===== src/rtl/address_joiner.sv =====
// address_joiner: burst address generator. Takes a starting
// (wordIndex, letterIndex) pair and a letter count. It emits one flat address
// {wordIndex, letterIndex} per accepted beat. Only one burst is in flight at a time.
//
// Build option: define ADDRESS_JOINER_WRAP_EN to let a burst wrap past the top
// of memory back to address 0. When it is left undefined, the all-ones address
// ends the burst early and `overrun` pulses for one cycle.
module address_joiner #(
   parameter int ROWINDEXBITS = 4,
   parameter int COLINDEXBITS = 2,
   parameter int LENGTHBITS   = ROWINDEXBITS + COLINDEXBITS + 1
) (
   input  logic                                 clock,
   input  logic                                 reset,
   input  logic                                 reqValid,
   output logic                                 reqReady,
   input  logic [ROWINDEXBITS-1:0]              reqWordIndex,
   input  logic [COLINDEXBITS-1:0]              reqLetterIndex,
   input  logic [LENGTHBITS-1:0]                reqLength,
   output logic                                 addrValid,
   input  logic                                 addrReady,
   output logic [ROWINDEXBITS+COLINDEXBITS-1:0] address,
   output logic                                 addrLast,
   output logic                                 overrun
);

   localparam int ADDRBITS = ROWINDEXBITS + COLINDEXBITS;
   localparam logic [ADDRBITS-1:0] TOP_ADDR = '1;

   typedef enum logic {IDLE, BURST} state_t;

   state_t                state_q;
   // The word/letter counters are held as one flat counter. Letter wrap then
   // carries into the word index by plain binary increment.
   logic [ADDRBITS-1:0]   addr_q;
   logic [LENGTHBITS-1:0] remaining_q;
   logic                  addr_valid_q;
   logic                  addr_last_q;
   logic                  overrun_q;

   logic [ADDRBITS-1:0]   start_addr;
   logic [ADDRBITS-1:0]   addr_d;
   logic                  start_last_d;
   logic                  next_last_d;
   logic                  trunc_d;

   assign start_addr = {reqWordIndex, reqLetterIndex};
   assign addr_d     = addr_q + ADDRBITS'(1);

`ifdef ADDRESS_JOINER_WRAP_EN
   // The counter simply rolls over to 0, so only the length decides the last beat.
   assign start_last_d = (reqLength == LENGTHBITS'(1));
   assign next_last_d  = (remaining_q == LENGTHBITS'(2));
   assign trunc_d      = 1'b0;
`else
   // The all-ones address is always a final beat. Reaching it with beats still
   // owed means the burst was cut short.
   assign start_last_d = (reqLength == LENGTHBITS'(1)) || (start_addr == TOP_ADDR);
   assign next_last_d  = (remaining_q == LENGTHBITS'(2)) || (addr_d == TOP_ADDR);
   assign trunc_d      = (addr_q == TOP_ADDR) && (remaining_q > LENGTHBITS'(1));
`endif

   // Requests are taken only in IDLE. The ready signal is held low while reset is high.
   assign reqReady  = (state_q == IDLE) && !reset;

   assign addrValid = addr_valid_q;
   assign address   = addr_q;
   assign addrLast  = addr_last_q;
   assign overrun   = overrun_q;

   // Burst FSM with registered outputs: load on accept, step on each accepted beat
   always_ff @(posedge clock) begin
      if (reset) begin
         state_q      <= IDLE;
         addr_q       <= '0;
         remaining_q  <= '0;
         addr_valid_q <= 1'b0;
         addr_last_q  <= 1'b0;
         overrun_q    <= 1'b0;
      end else begin
         overrun_q <= 1'b0;
         case (state_q)
            IDLE: begin
               // A zero-length request is consumed here without emitting anything
               if (reqValid && (reqLength != '0)) begin
                  addr_q       <= start_addr;
                  remaining_q  <= reqLength;
                  addr_valid_q <= 1'b1;
                  addr_last_q  <= start_last_d;
                  state_q      <= BURST;
               end
            end
            BURST: begin
               // addrValid is always high in BURST, so addrReady alone marks a beat
               if (addrReady) begin
                  if (addr_last_q) begin
                     addr_valid_q <= 1'b0;
                     addr_last_q  <= 1'b0;
                     overrun_q    <= trunc_d;
                     state_q      <= IDLE;
                  end else begin
                     addr_q       <= addr_d;
                     remaining_q  <= remaining_q - LENGTHBITS'(1);
                     addr_last_q  <= next_last_d;
                  end
               end
            end
            default: state_q <= IDLE;
         endcase
      end
   end

endmodule


===== config.mk =====
export PLATFORM = ihp-sg13g2
export DESIGN_NAME = address_joiner
export DESIGN_NICKNAME = d
export VERILOG_FILES = /design/src/rtl/address_joiner.sv
export SDC_FILE = /design/constraint.sdc
export NUM_CORES = 1
export LEC_CHECK = 0
export ABC_AREA = 1
export BUFFER_PORTS_ARGS = -buffer_cell sg13g2_buf_2
export CAP_MARGIN = 20
export CORE_AREA = 20 20 83 86
export DETAILED_ROUTE_END_ITERATION = 7
export DIE_AREA = 0 0 103 106
export PLACE_DENSITY = 0.78
export SLEW_MARGIN = 20
export SYNTH_ARGS = -nofsm -noshare
export SYNTH_HDL_FRONTEND = slang
export SYNTH_SLANG_ARGS = --single-unit
export TNS_END_PERCENT = 1

===== constraint.sdc =====
create_clock -name clock -period 1 [get_ports clock]
set_input_delay 0.2 -clock clock [delete_from_list [all_inputs] [get_ports clock]]
set_output_delay 0.2 -clock clock [all_outputs]
set_load 0.01 [all_outputs]

==> flow_summary.yaml, run 1 <==
status:
  status: "finished clean"
finish:
  drive_above_1_share_pct: 23.6
  nFillCells: 209
  fin_cells: 229
  final_core_utilization_pct: 70.1
  antenna_cells: 0
  layout.nets: 245
  area_growth_pct: 30.9
setup_path:
  critPathMaxFanout: 3
  required_ns: 1.06
  critPathKind: "flop to flop"
  critPathLaunchType: "flop"
  r2r-start: "remaining_q[3]"
  arrival_ns: 1.00
  cp-startpoint: "remaining_q[3]"
  crit_path_end_kind: "flop"
  reg2regPathDepth: 7
detailed_routing:
  wl_per_cell_um: 20.3
  drt_iter0_markers: 82
  first_pass_iters: 4
  drc: 0
  metal2_length_um: 2690
  wl_metal3_um: 1630
  viasPerCell: 5.47
  routed_wl_um: 4640
  dr_wl_metal4_um: 322
  dr_total_vias: 1253
  ant_nets: 0
sta:
  period_needed_ns: 0.937
  tightestPinTransition_ns: 0.153
  fanout_violations: 0
  rsz0062_at_grt: "yes"
  relSlewSlack_pct: 93.9
  fin_crit_sh_pct: 93.7
  worst_hold_slack_ns: 0.160
  drv_slew: 0
  hold_violations: 0
  fin_skew_ns: 0.0104
  max_clock_freq_mhz: 1070
  fin_ws_ns: 0.0632
  final-setup-viol-count: 0
power_and_ir_drop:
  p_leak_nw: 79.9
  p_int_mw: 1.28
  power.share.clock_pct: 16.2
  vdd.ir_drop.worst_uv: 7520
  p_switching_mw: 0.418
  seqPwrFrac_pct: 61.2
  power_mw: 1.69
  swShare_pct: 24.6
  powerDensity_mw_per_mm2: 640
  p_comb_share_pct: 22.6
global_route:
  grt_start_max_net_pins: 9
  antenna_found_initial: 0
  grtUsageTotal_pct: 6.12
  grt_pass1_vias: 1170
  overflow: 0
  grt_pass1_wl_um: 7280
yosys:
  ys_types: 23
  ys_ff_latch: 17
  synth_cells: 151
  synthSimpleGateAreaFrac_pct: 25.7
  muxShareOfSynthArea_pct: 0
  ys_warn_count: 1
  synthXorXnorAreaFrac_pct: 3.59
  synth_comb_area_leader: "simple AND/OR/NAND/NOR gates"
  syn_area_mm2: 0.00202
  synth_area_leader_cell: "dfrbpq_1"
  synth_area_leaders: "dfrbpq_1 (41%), a21oi_1 (13%), o21ai_1 (7.2%), nand2_1 (5.7%), nor2_1 (5.0%)"
  synth_compound_area_share_pct: 20.8
  yosysMostFrequentCell: "a21oi_1"
  ys.flop_type: "dfrbpq_1"
  ys_seq_area_share_pct: 41.2
  synth_top_area_share_pct: 41.2
  syn_avg_cell_area_um2: 13.4
  synth_common_cells: "a21oi_1 (28), dfrbpq_1 (17), nand2_1 (16), o21ai_1 (16)"
die:
  start_util_pct: 53.6
  dieWidth_um: 103
  row_count: 16
  dieArea_mm2: 0.0109
  core_area_mm2: 0.00377
  die_h_um: 106
  nWellTaps: 0
  ios: 27
min_path:
  hold_class: "input pin to flop"
  worstHoldStart: "reset"
  whs_path_depth: 2
place:
  dp.cells: 217
  dp_hpwl_um: 3660
  place.gp.congestion: 0.515
  place_ws_ns: -0.0726
  numPortBuffers: 26
clocking:
  clk_latency_ns: 0.20
  cts-root-buf: "buf_2"
  cts_buffers: 5
  clk_pin_slew_worst_paths_ns: 0.06
  tritoncts: "built"
  cts_buffer_depth: 2
  cts.sinks: 17
  h-tree-depth: 2
job:
  cap_violations: 0
[worst max-delay path: stages, from the launching register on]
cell,delay [ns]
dfrbpq_1,0.21
nor3_1,0.12
nand3_1,0.14
o21ai_1,0.12
nand2_1,0.07
nand2_1,0.04
nor2b_1,0.04
nor2_1,0.07
[cells by family after synthesis]
logic type      count (synthesis)
simple gates                   61
compound gates                 46
buf+inv                        21
flops                          17
xor+xnor                        5
other cells                     1
[state kept, by name, summed over array words and instances (netlist names)]
register and cells:
remaining_q 7, address 6, addrLast 1, addrValid 1
overrun 1, state_q 1
[routing by layer]
| metal | global-route usage (%) | share of wire (%) |
|---|---|---|
| Metal4 | 0 | 6.9 |
| Metal3 | 7.47 | 35 |
| Metal2 | 18.8 | 58 |
| Metal5 | 0 | 0 |
[final timing paths]
check | end | slack, ns
max | addrLast | 0.06
min | remaining_q[6] | 0.16
max reg2reg | addrLast | 0.06
min reg2reg | addrValid | 0.32
[stage by stage]
stage	TNS, ns	cell area, um^2
finish	0	2650
global route	-0.116	2650
CTS	0	2590
detailed placement	-0.650	2530
global placement	-0.181	2530
floorplan	0	2140
[layout by cell type (no fill, tap or decap), types with 2 or more instances in the layout]
cell / Yosys / final
nand2b_1: 5 / 5
a21oi_2: 0 / 2
nand2_1: 16 / 15
nor2_2: 5 / 5
nor2b_1: 5 / 5
buf_2: 0 / 35
o21ai_1: 16 / 16
tiehi: 1 / 17
dfrbpq_2: 0 / 5
dfrbpq_1: 17 / 12
nand2_2: 1 / 2
buf_1: 3 / 28
nand4_1: 2 / 2
nor3_1: 4 / 4
xnor2_1: 4 / 4
a22oi_1: 2 / 2
nor2_1: 14 / 14
nand3_1: 7 / 7
buf_4: 1 / 2
inv_1: 14 / 16
a21oi_1: 28 / 26
[cell type report]
cell class / instances / area [um^2] / area share, %
clock inverter: 3 / 16.3 / 0.617
inverter: 15 / 88.9 / 3.36
sequential: 17 / 842 / 31.8
multi-input combinational: 112 / 1030 / 38.8
tie: 17 / 123 / 4.66
timing repair buffer: 60 / 504 / 19.1
clock buffer: 5 / 45.4 / 1.71
[power groups by stage]
stage / Clock (mW) / Combinational, mW / Sequential [mW]
2_1_floorplan: 0 / 0.216 / 1.05
3_3_place_gp: 0 / 0.347 / 1.04
3_5_place_dp: 0 / 0.358 / 1.04
4_1_cts: 0.279 / 0.361 / 1.03
5_1_grt: 0.306 / 0.428 / 1.04
6_report: 0.274 / 0.383 / 1.04
[timing repair]
item | 4_1_cts | 5_1_grt
setup buffers | 0 | 4
hold buffers | 0 | 0
resized for setup | 1 | 9
endpoints found under the hold margin | 0 | 0
pin swaps | 0 | 10
setup endpoints to repair | 1 | 12
No activity file was read; power rests on OpenSTA's default activity.
==> run 2: changes to the inputs <==
- CORE_AREA: 20 20 83 86 -> not set
- CORE_MARGIN: not set -> 20
- CORE_UTILIZATION: not set -> 30
- DIE_AREA: 0 0 103 106 -> not set
- PLACE_DENSITY: 0.78 -> 0.5
==> run 2 against run 1 <==
Compared with the run above: fmax is 1.7% lower; non-clock buffer count up 2; wire length is 3.7% lower; worst hold slack improved by 0.019 ns; combinational power fell by 2%; via count is 8.4% lower; die area up 37%; register-to-register slack worse by 0.02 ns; clock skew down 0.0052 ns; final cell count up 0.87%; critical endpoint is now remaining_q[5].
==> flow_summary.yaml, run 2 (same netlist as run 1, synthesis figures left out) <==
status:
  status: "finished clean"
setup_path:
  crit_slowest_cell: "dfrbpq_1"
  critPathKind: "flop to flop"
  worstPathCellList: "nor2_2, nand3_1, nor2_2, buf_1, xnor2_1, a21oi_1, nor2_1, nor2_1"
  crit_path_end_kind: "flop"
  critPathMaxFanout: 3
  cp-startpoint: "remaining_q[0]"
  cp_top_family: "simple AND/OR/NAND/NOR gates"
  arrival_ns: 1.03
  worst-path-buf-inv: 1
  required_ns: 1.08
  max_stage_delay_ns: 0.19
  r2r-start: "remaining_q[0]"
  critPathLaunchType: "flop"
finish:
  layout_common_cells: "buf_2 (30), buf_1 (30), a21oi_1 (27), tiehi (17)"
  area_growth_pct: 32.4
  drive_above_1_share_pct: 21.6
  layout.nets: 247
  fin_cells: 231
  antenna_cells: 0
  top_register: "remaining_q"
  largest_register_ffs: 7
sta:
  period_needed_ns: 0.953
  hold_violations: 0
  worst_hold_slack_ns: 0.179
  fin_ws_ns: 0.0470
  tightestPinTransition_ns: 0.152
  final-setup-viol-count: 0
  fin_skew_ns: 0.00519
  relSlewSlack_pct: 94.0
  max_clock_freq_mhz: 1050
  setup_tns_ns: 0
  fin_crit_sh_pct: 95.3
  rsz0062_at_grt: "yes"
  fanout_violations: 0
  drv_slew: 0
global_route:
  grt_start_max_net_pins: 9
  grt_pass1_vias: 1210
  antenna_found_initial: 0
  grt_pass1_wl_um: 6980
  grtUsageTotal_pct: 4.41
  overflow: 0
min_path:
  worstHoldStart: "reset"
  hold_class: "input pin to flop"
clocking:
  clk_pin_slew_worst_paths_ns: 0.05
  clk_latency_ns: 0.19
  cts_buffers: 5
  cts-root-buf: "buf_4"
  cts_buffer_depth: 2
  cts.sinks: 17
  tritoncts: "built"
  h-tree-depth: 2
  cts_hold_buf: 0
place:
  place.gp.congestion: 0.492
  numPortBuffers: 26
  dp_hpwl_um: 3540
  place_ws_ns: -0.0824
  dp.cells: 217
detailed_routing:
  wl_per_cell_um: 19.4
  first_pass_iters: 4
  drc: 0
  drt_iter0_markers: 36
  routed_wl_um: 4470
  dr_total_vias: 1148
  ant_nets: 0
  viasPerCell: 4.97
die:
  row_count: 21
  nWellTaps: 0
  ios: 27
  core_area_mm2: 0.00648
  die_h_um: 122
  dieWidth_um: 122
  start_util_pct: 31.2
  dieArea_mm2: 0.0149
power_and_ir_drop:
  p_leak_nw: 242
  powerDensity_mw_per_mm2: 670
  vdd.ir_drop.worst_uv: 4510
job:
  cap_violations: 0
==> run 2: cell types whose count changed in the layout (fill, tap and decap cells not counted), sizes merged <==
cell,previous run,this run
buf,65,67
==> run 2: area by class of cell <==
type | instances | area [um^2]
clock buffer | 5 | 72.6
clock inverter | 3 | 16.3
fill | 445 | 3800
inverter | 15 | 88.9
multi-input combinational | 112 | 1020
sequential | 17 | 836
tie | 17 | 123
timing repair buffer | 62 | 519
==> run 2: path summary, 6_finish.rpt <==
path / slack [ns] / end / depth (start not counted)
setup / recovery: 0.05 / remaining_q[5] / 8
hold / removal: 0.18 / address[5] / 2
setup reg to reg: 0.05 / remaining_q[5] / 8
hold reg to reg: 0.31 / addrValid / 2
==> run 2: power by group <==
part | internal, mW | switching [mW] | total, mW
Combinational | 0.168 | 0.206 | 0.375
Clock | 0.193 | 0.190 | 0.383
Sequential | 1.00 | 0.0334 | 1.04
Total | 1.36 | 0.430 | 1.79
==> run 2: per-stage QoR <==
stage	util (%)	instance area, um^2	power [mW]
floorplan	-	2140	1.27
global placement	39.1	2530	1.40
detailed placement	39.1	2530	1.40
CTS	40.5	2620	1.79
global route	41.3	2680	1.88
finish	41.3	2680	1.79
==> run 2: routing by layer <==
metal	vias up	part of all wire [%]	GRT usage, %	wire length [um]
Metal1	655	-	-	-
Metal2	469	55	11.2	2470
Metal3	24	42	6.93	1890
Metal4	0	2.4	0	106
Metal5	-	0	0	0
==> run 2: what timing repair did <==
action / 4_1_cts / 5_1_grt
hold endpoints to repair: 0 / 0
endpoints found under the setup margin: 1 / 6
setup buffers: 0 / 6
gates resized for setup: 1 / 4
pin swaps: 0 / 6
==> run 3: changes to the inputs <==
- PLACE_DENSITY: 0.5 -> not set
- PLACE_DENSITY_LB_ADDON: not set -> 0.2
==> run 3 against run 2 <==
Compared with the run above: final cell count fell by 3.9%; power fell by 2.5%; largest cell class unchanged; via count rose by 0.78%; worst hold slack improved by 0.0017 ns; count of clock-buffer cells in the layout did not move; setup slack improved by 0.025 ns; clock power fell by 5.2%.
==> flow_summary.yaml, run 3 (same netlist as run 1, synthesis figures left out) <==
finish:
  nFillCells: 460
  drive_above_1_share_pct: 19.8
  area_growth_pct: 28.5
  layout.nets: 238
  layout_commonest_cell: "buf_2"
  top_register: "remaining_q"
  layout_common_cells: "buf_2 (30), a21oi_1 (28), buf_1 (22)"
  final_core_utilization_pct: 40.1
  largest_register_ffs: 7
  antenna_cells: 0
setup_path:
  critPathLaunchType: "input pin"
  arrival_ns: 1.00
  critPathKind: "input pin to flop"
  required_ns: 1.07
  critPathMaxFanout: 7
  crit_path_end_kind: "flop"
clocking:
  cts-root-buf: "buf_4"
  tritoncts: "built"
  h-tree-depth: 2
  cts.sinks: 17
  cts_hold_buf: 0
  clk_latency_ns: 0.19
  cts_buffer_depth: 2
  clk_pin_slew_worst_paths_ns: 0.04
  cts_buffers: 5
place:
  place.gp.congestion: 0.498
  place_ws_ns: -0.109
  numPortBuffers: 26
  dp_hpwl_um: 3470
sta:
  drv_slew: 0
  hold_violations: 0
  setup_tns_ns: 0
  fanout_violations: 0
  fin_skew_ns: 0.00354
  fin_crit_sh_pct: 92.8
  period_needed_ns: 0.928
  fin_ws_ns: 0.0718
  max_clock_freq_mhz: 1080
  final-setup-viol-count: 0
  rsz0062_at_grt: "yes"
  relSlewSlack_pct: 92.5
  tightestPinTransition_ns: 0.188
power_and_ir_drop:
  p_leak_nw: 246
  p_comb_share_pct: 20.2
  power.share.clock_pct: 20.7
  swShare_pct: 22.9
  seqPwrFrac_pct: 59.0
  p_switching_mw: 0.400
  vdd.ir_drop.worst_uv: 3520
  powerDensity_mw_per_mm2: 673
  power_mw: 1.75
  p_int_mw: 1.35
die:
  row_count: 21
  nWellTaps: 0
  core_area_mm2: 0.00648
  ios: 27
  dieWidth_um: 122
  dieArea_mm2: 0.0149
  die_h_um: 122
  start_util_pct: 31.2
detailed_routing:
  viasPerCell: 5.21
  ant_nets: 0
  drt_iter0_markers: 54
  drc: 0
  wl_per_cell_um: 19.1
  routed_wl_um: 4250
  dr_total_vias: 1157
  first_pass_iters: 4
global_route:
  overflow: 0
  grtUsagemetal2_pct: 10.7
  grtUsageTotal_pct: 4.27
  grt_pass1_wl_um: 6880
  grt_start_max_net_pins: 9
  grt_use_metal3_pct: 6.81
  grt_pass1_vias: 1186
  antenna_found_initial: 0
  grtUsagemetal4_pct: 0
  top_usage_layer: "Metal2"
status:
  status: "finished clean"
min_path:
  hold_class: "input pin to flop"
job:
  cap_violations: 0
-- run 3: cell count changes in the layout (fill, tap and decap cells not counted), sizes merged --
| cell | change |
|---|---|
| buf | -9 |
-- run 3: final timing paths --
| check | to | cells after the start | slack [ns] | from |
|---|---|---|---|---|
| setup / recovery | address[1] | 10 | 0.07 | reqLength[3] |
| hold reg to reg | addrValid | 2 | 0.31 | addrValid |
| hold / removal | state_q | 2 | 0.18 | reset |
| setup reg to reg | address[5] | 6 | 0.07 | address[3] |
-- run 3: stage by stage --
step	area [um^2]	cells	hold WS [ns]
after CTS	2590	222	0.169
after detailed placement	2500	214	0.293
after floorplan	2140	167	0.253
after global placement	2500	214	0.294
final	2600	222	0.180
after global routing	2600	222	0.173
-- run 3: final cells by class --
cell class,instances,area (um^2),area share [%]
flip-flops and latches,17,833,32.0
tie cells,17,123,4.75
inverters,15,87.1,3.35
multi-input cells,112,1010,38.9
clock buffers,5,72.6,2.79
clock inverters,3,16.3,0.628
repair buffers,53,455,17.5
-- run 3: what timing repair did --
action                                  CTS  global route
resized for setup                         0             3
setup buffers                             0             0
endpoints found under the setup margin    0             6
-- run 3: power groups by stage --
stage / Combinational [mW] / Sequential (mW) / Clock (mW)
5_1_grt: 0.398 / 1.04 / 0.414
2_1_floorplan: 0.216 / 1.05 / 0
3_5_place_dp: 0.347 / 1.04 / 0
6_report: 0.354 / 1.03 / 0.363
3_3_place_gp: 0.344 / 1.04 / 0
4_1_cts: 0.349 / 1.03 / 0.379
-- run 3: critical path: stages --
cell and delay (ns):
buf_2 0.06, nor2_2 0.06, nand2_1 0.07, nor2b_2 0.08, nand2_1 0.06, nand3_1 0.06, nand2_2 0.11, buf_1 0.13
o21ai_1 0.10, a21oi_1 0.04
-- run 3: routing by layer --
layer	vias to the layer above	wire, um	part of all wire, %
Metal1	639	-	-
Metal2	497	2330	55
Metal3	21	1830	43
Metal4	0	91	2.1
Metal5	-	0	0
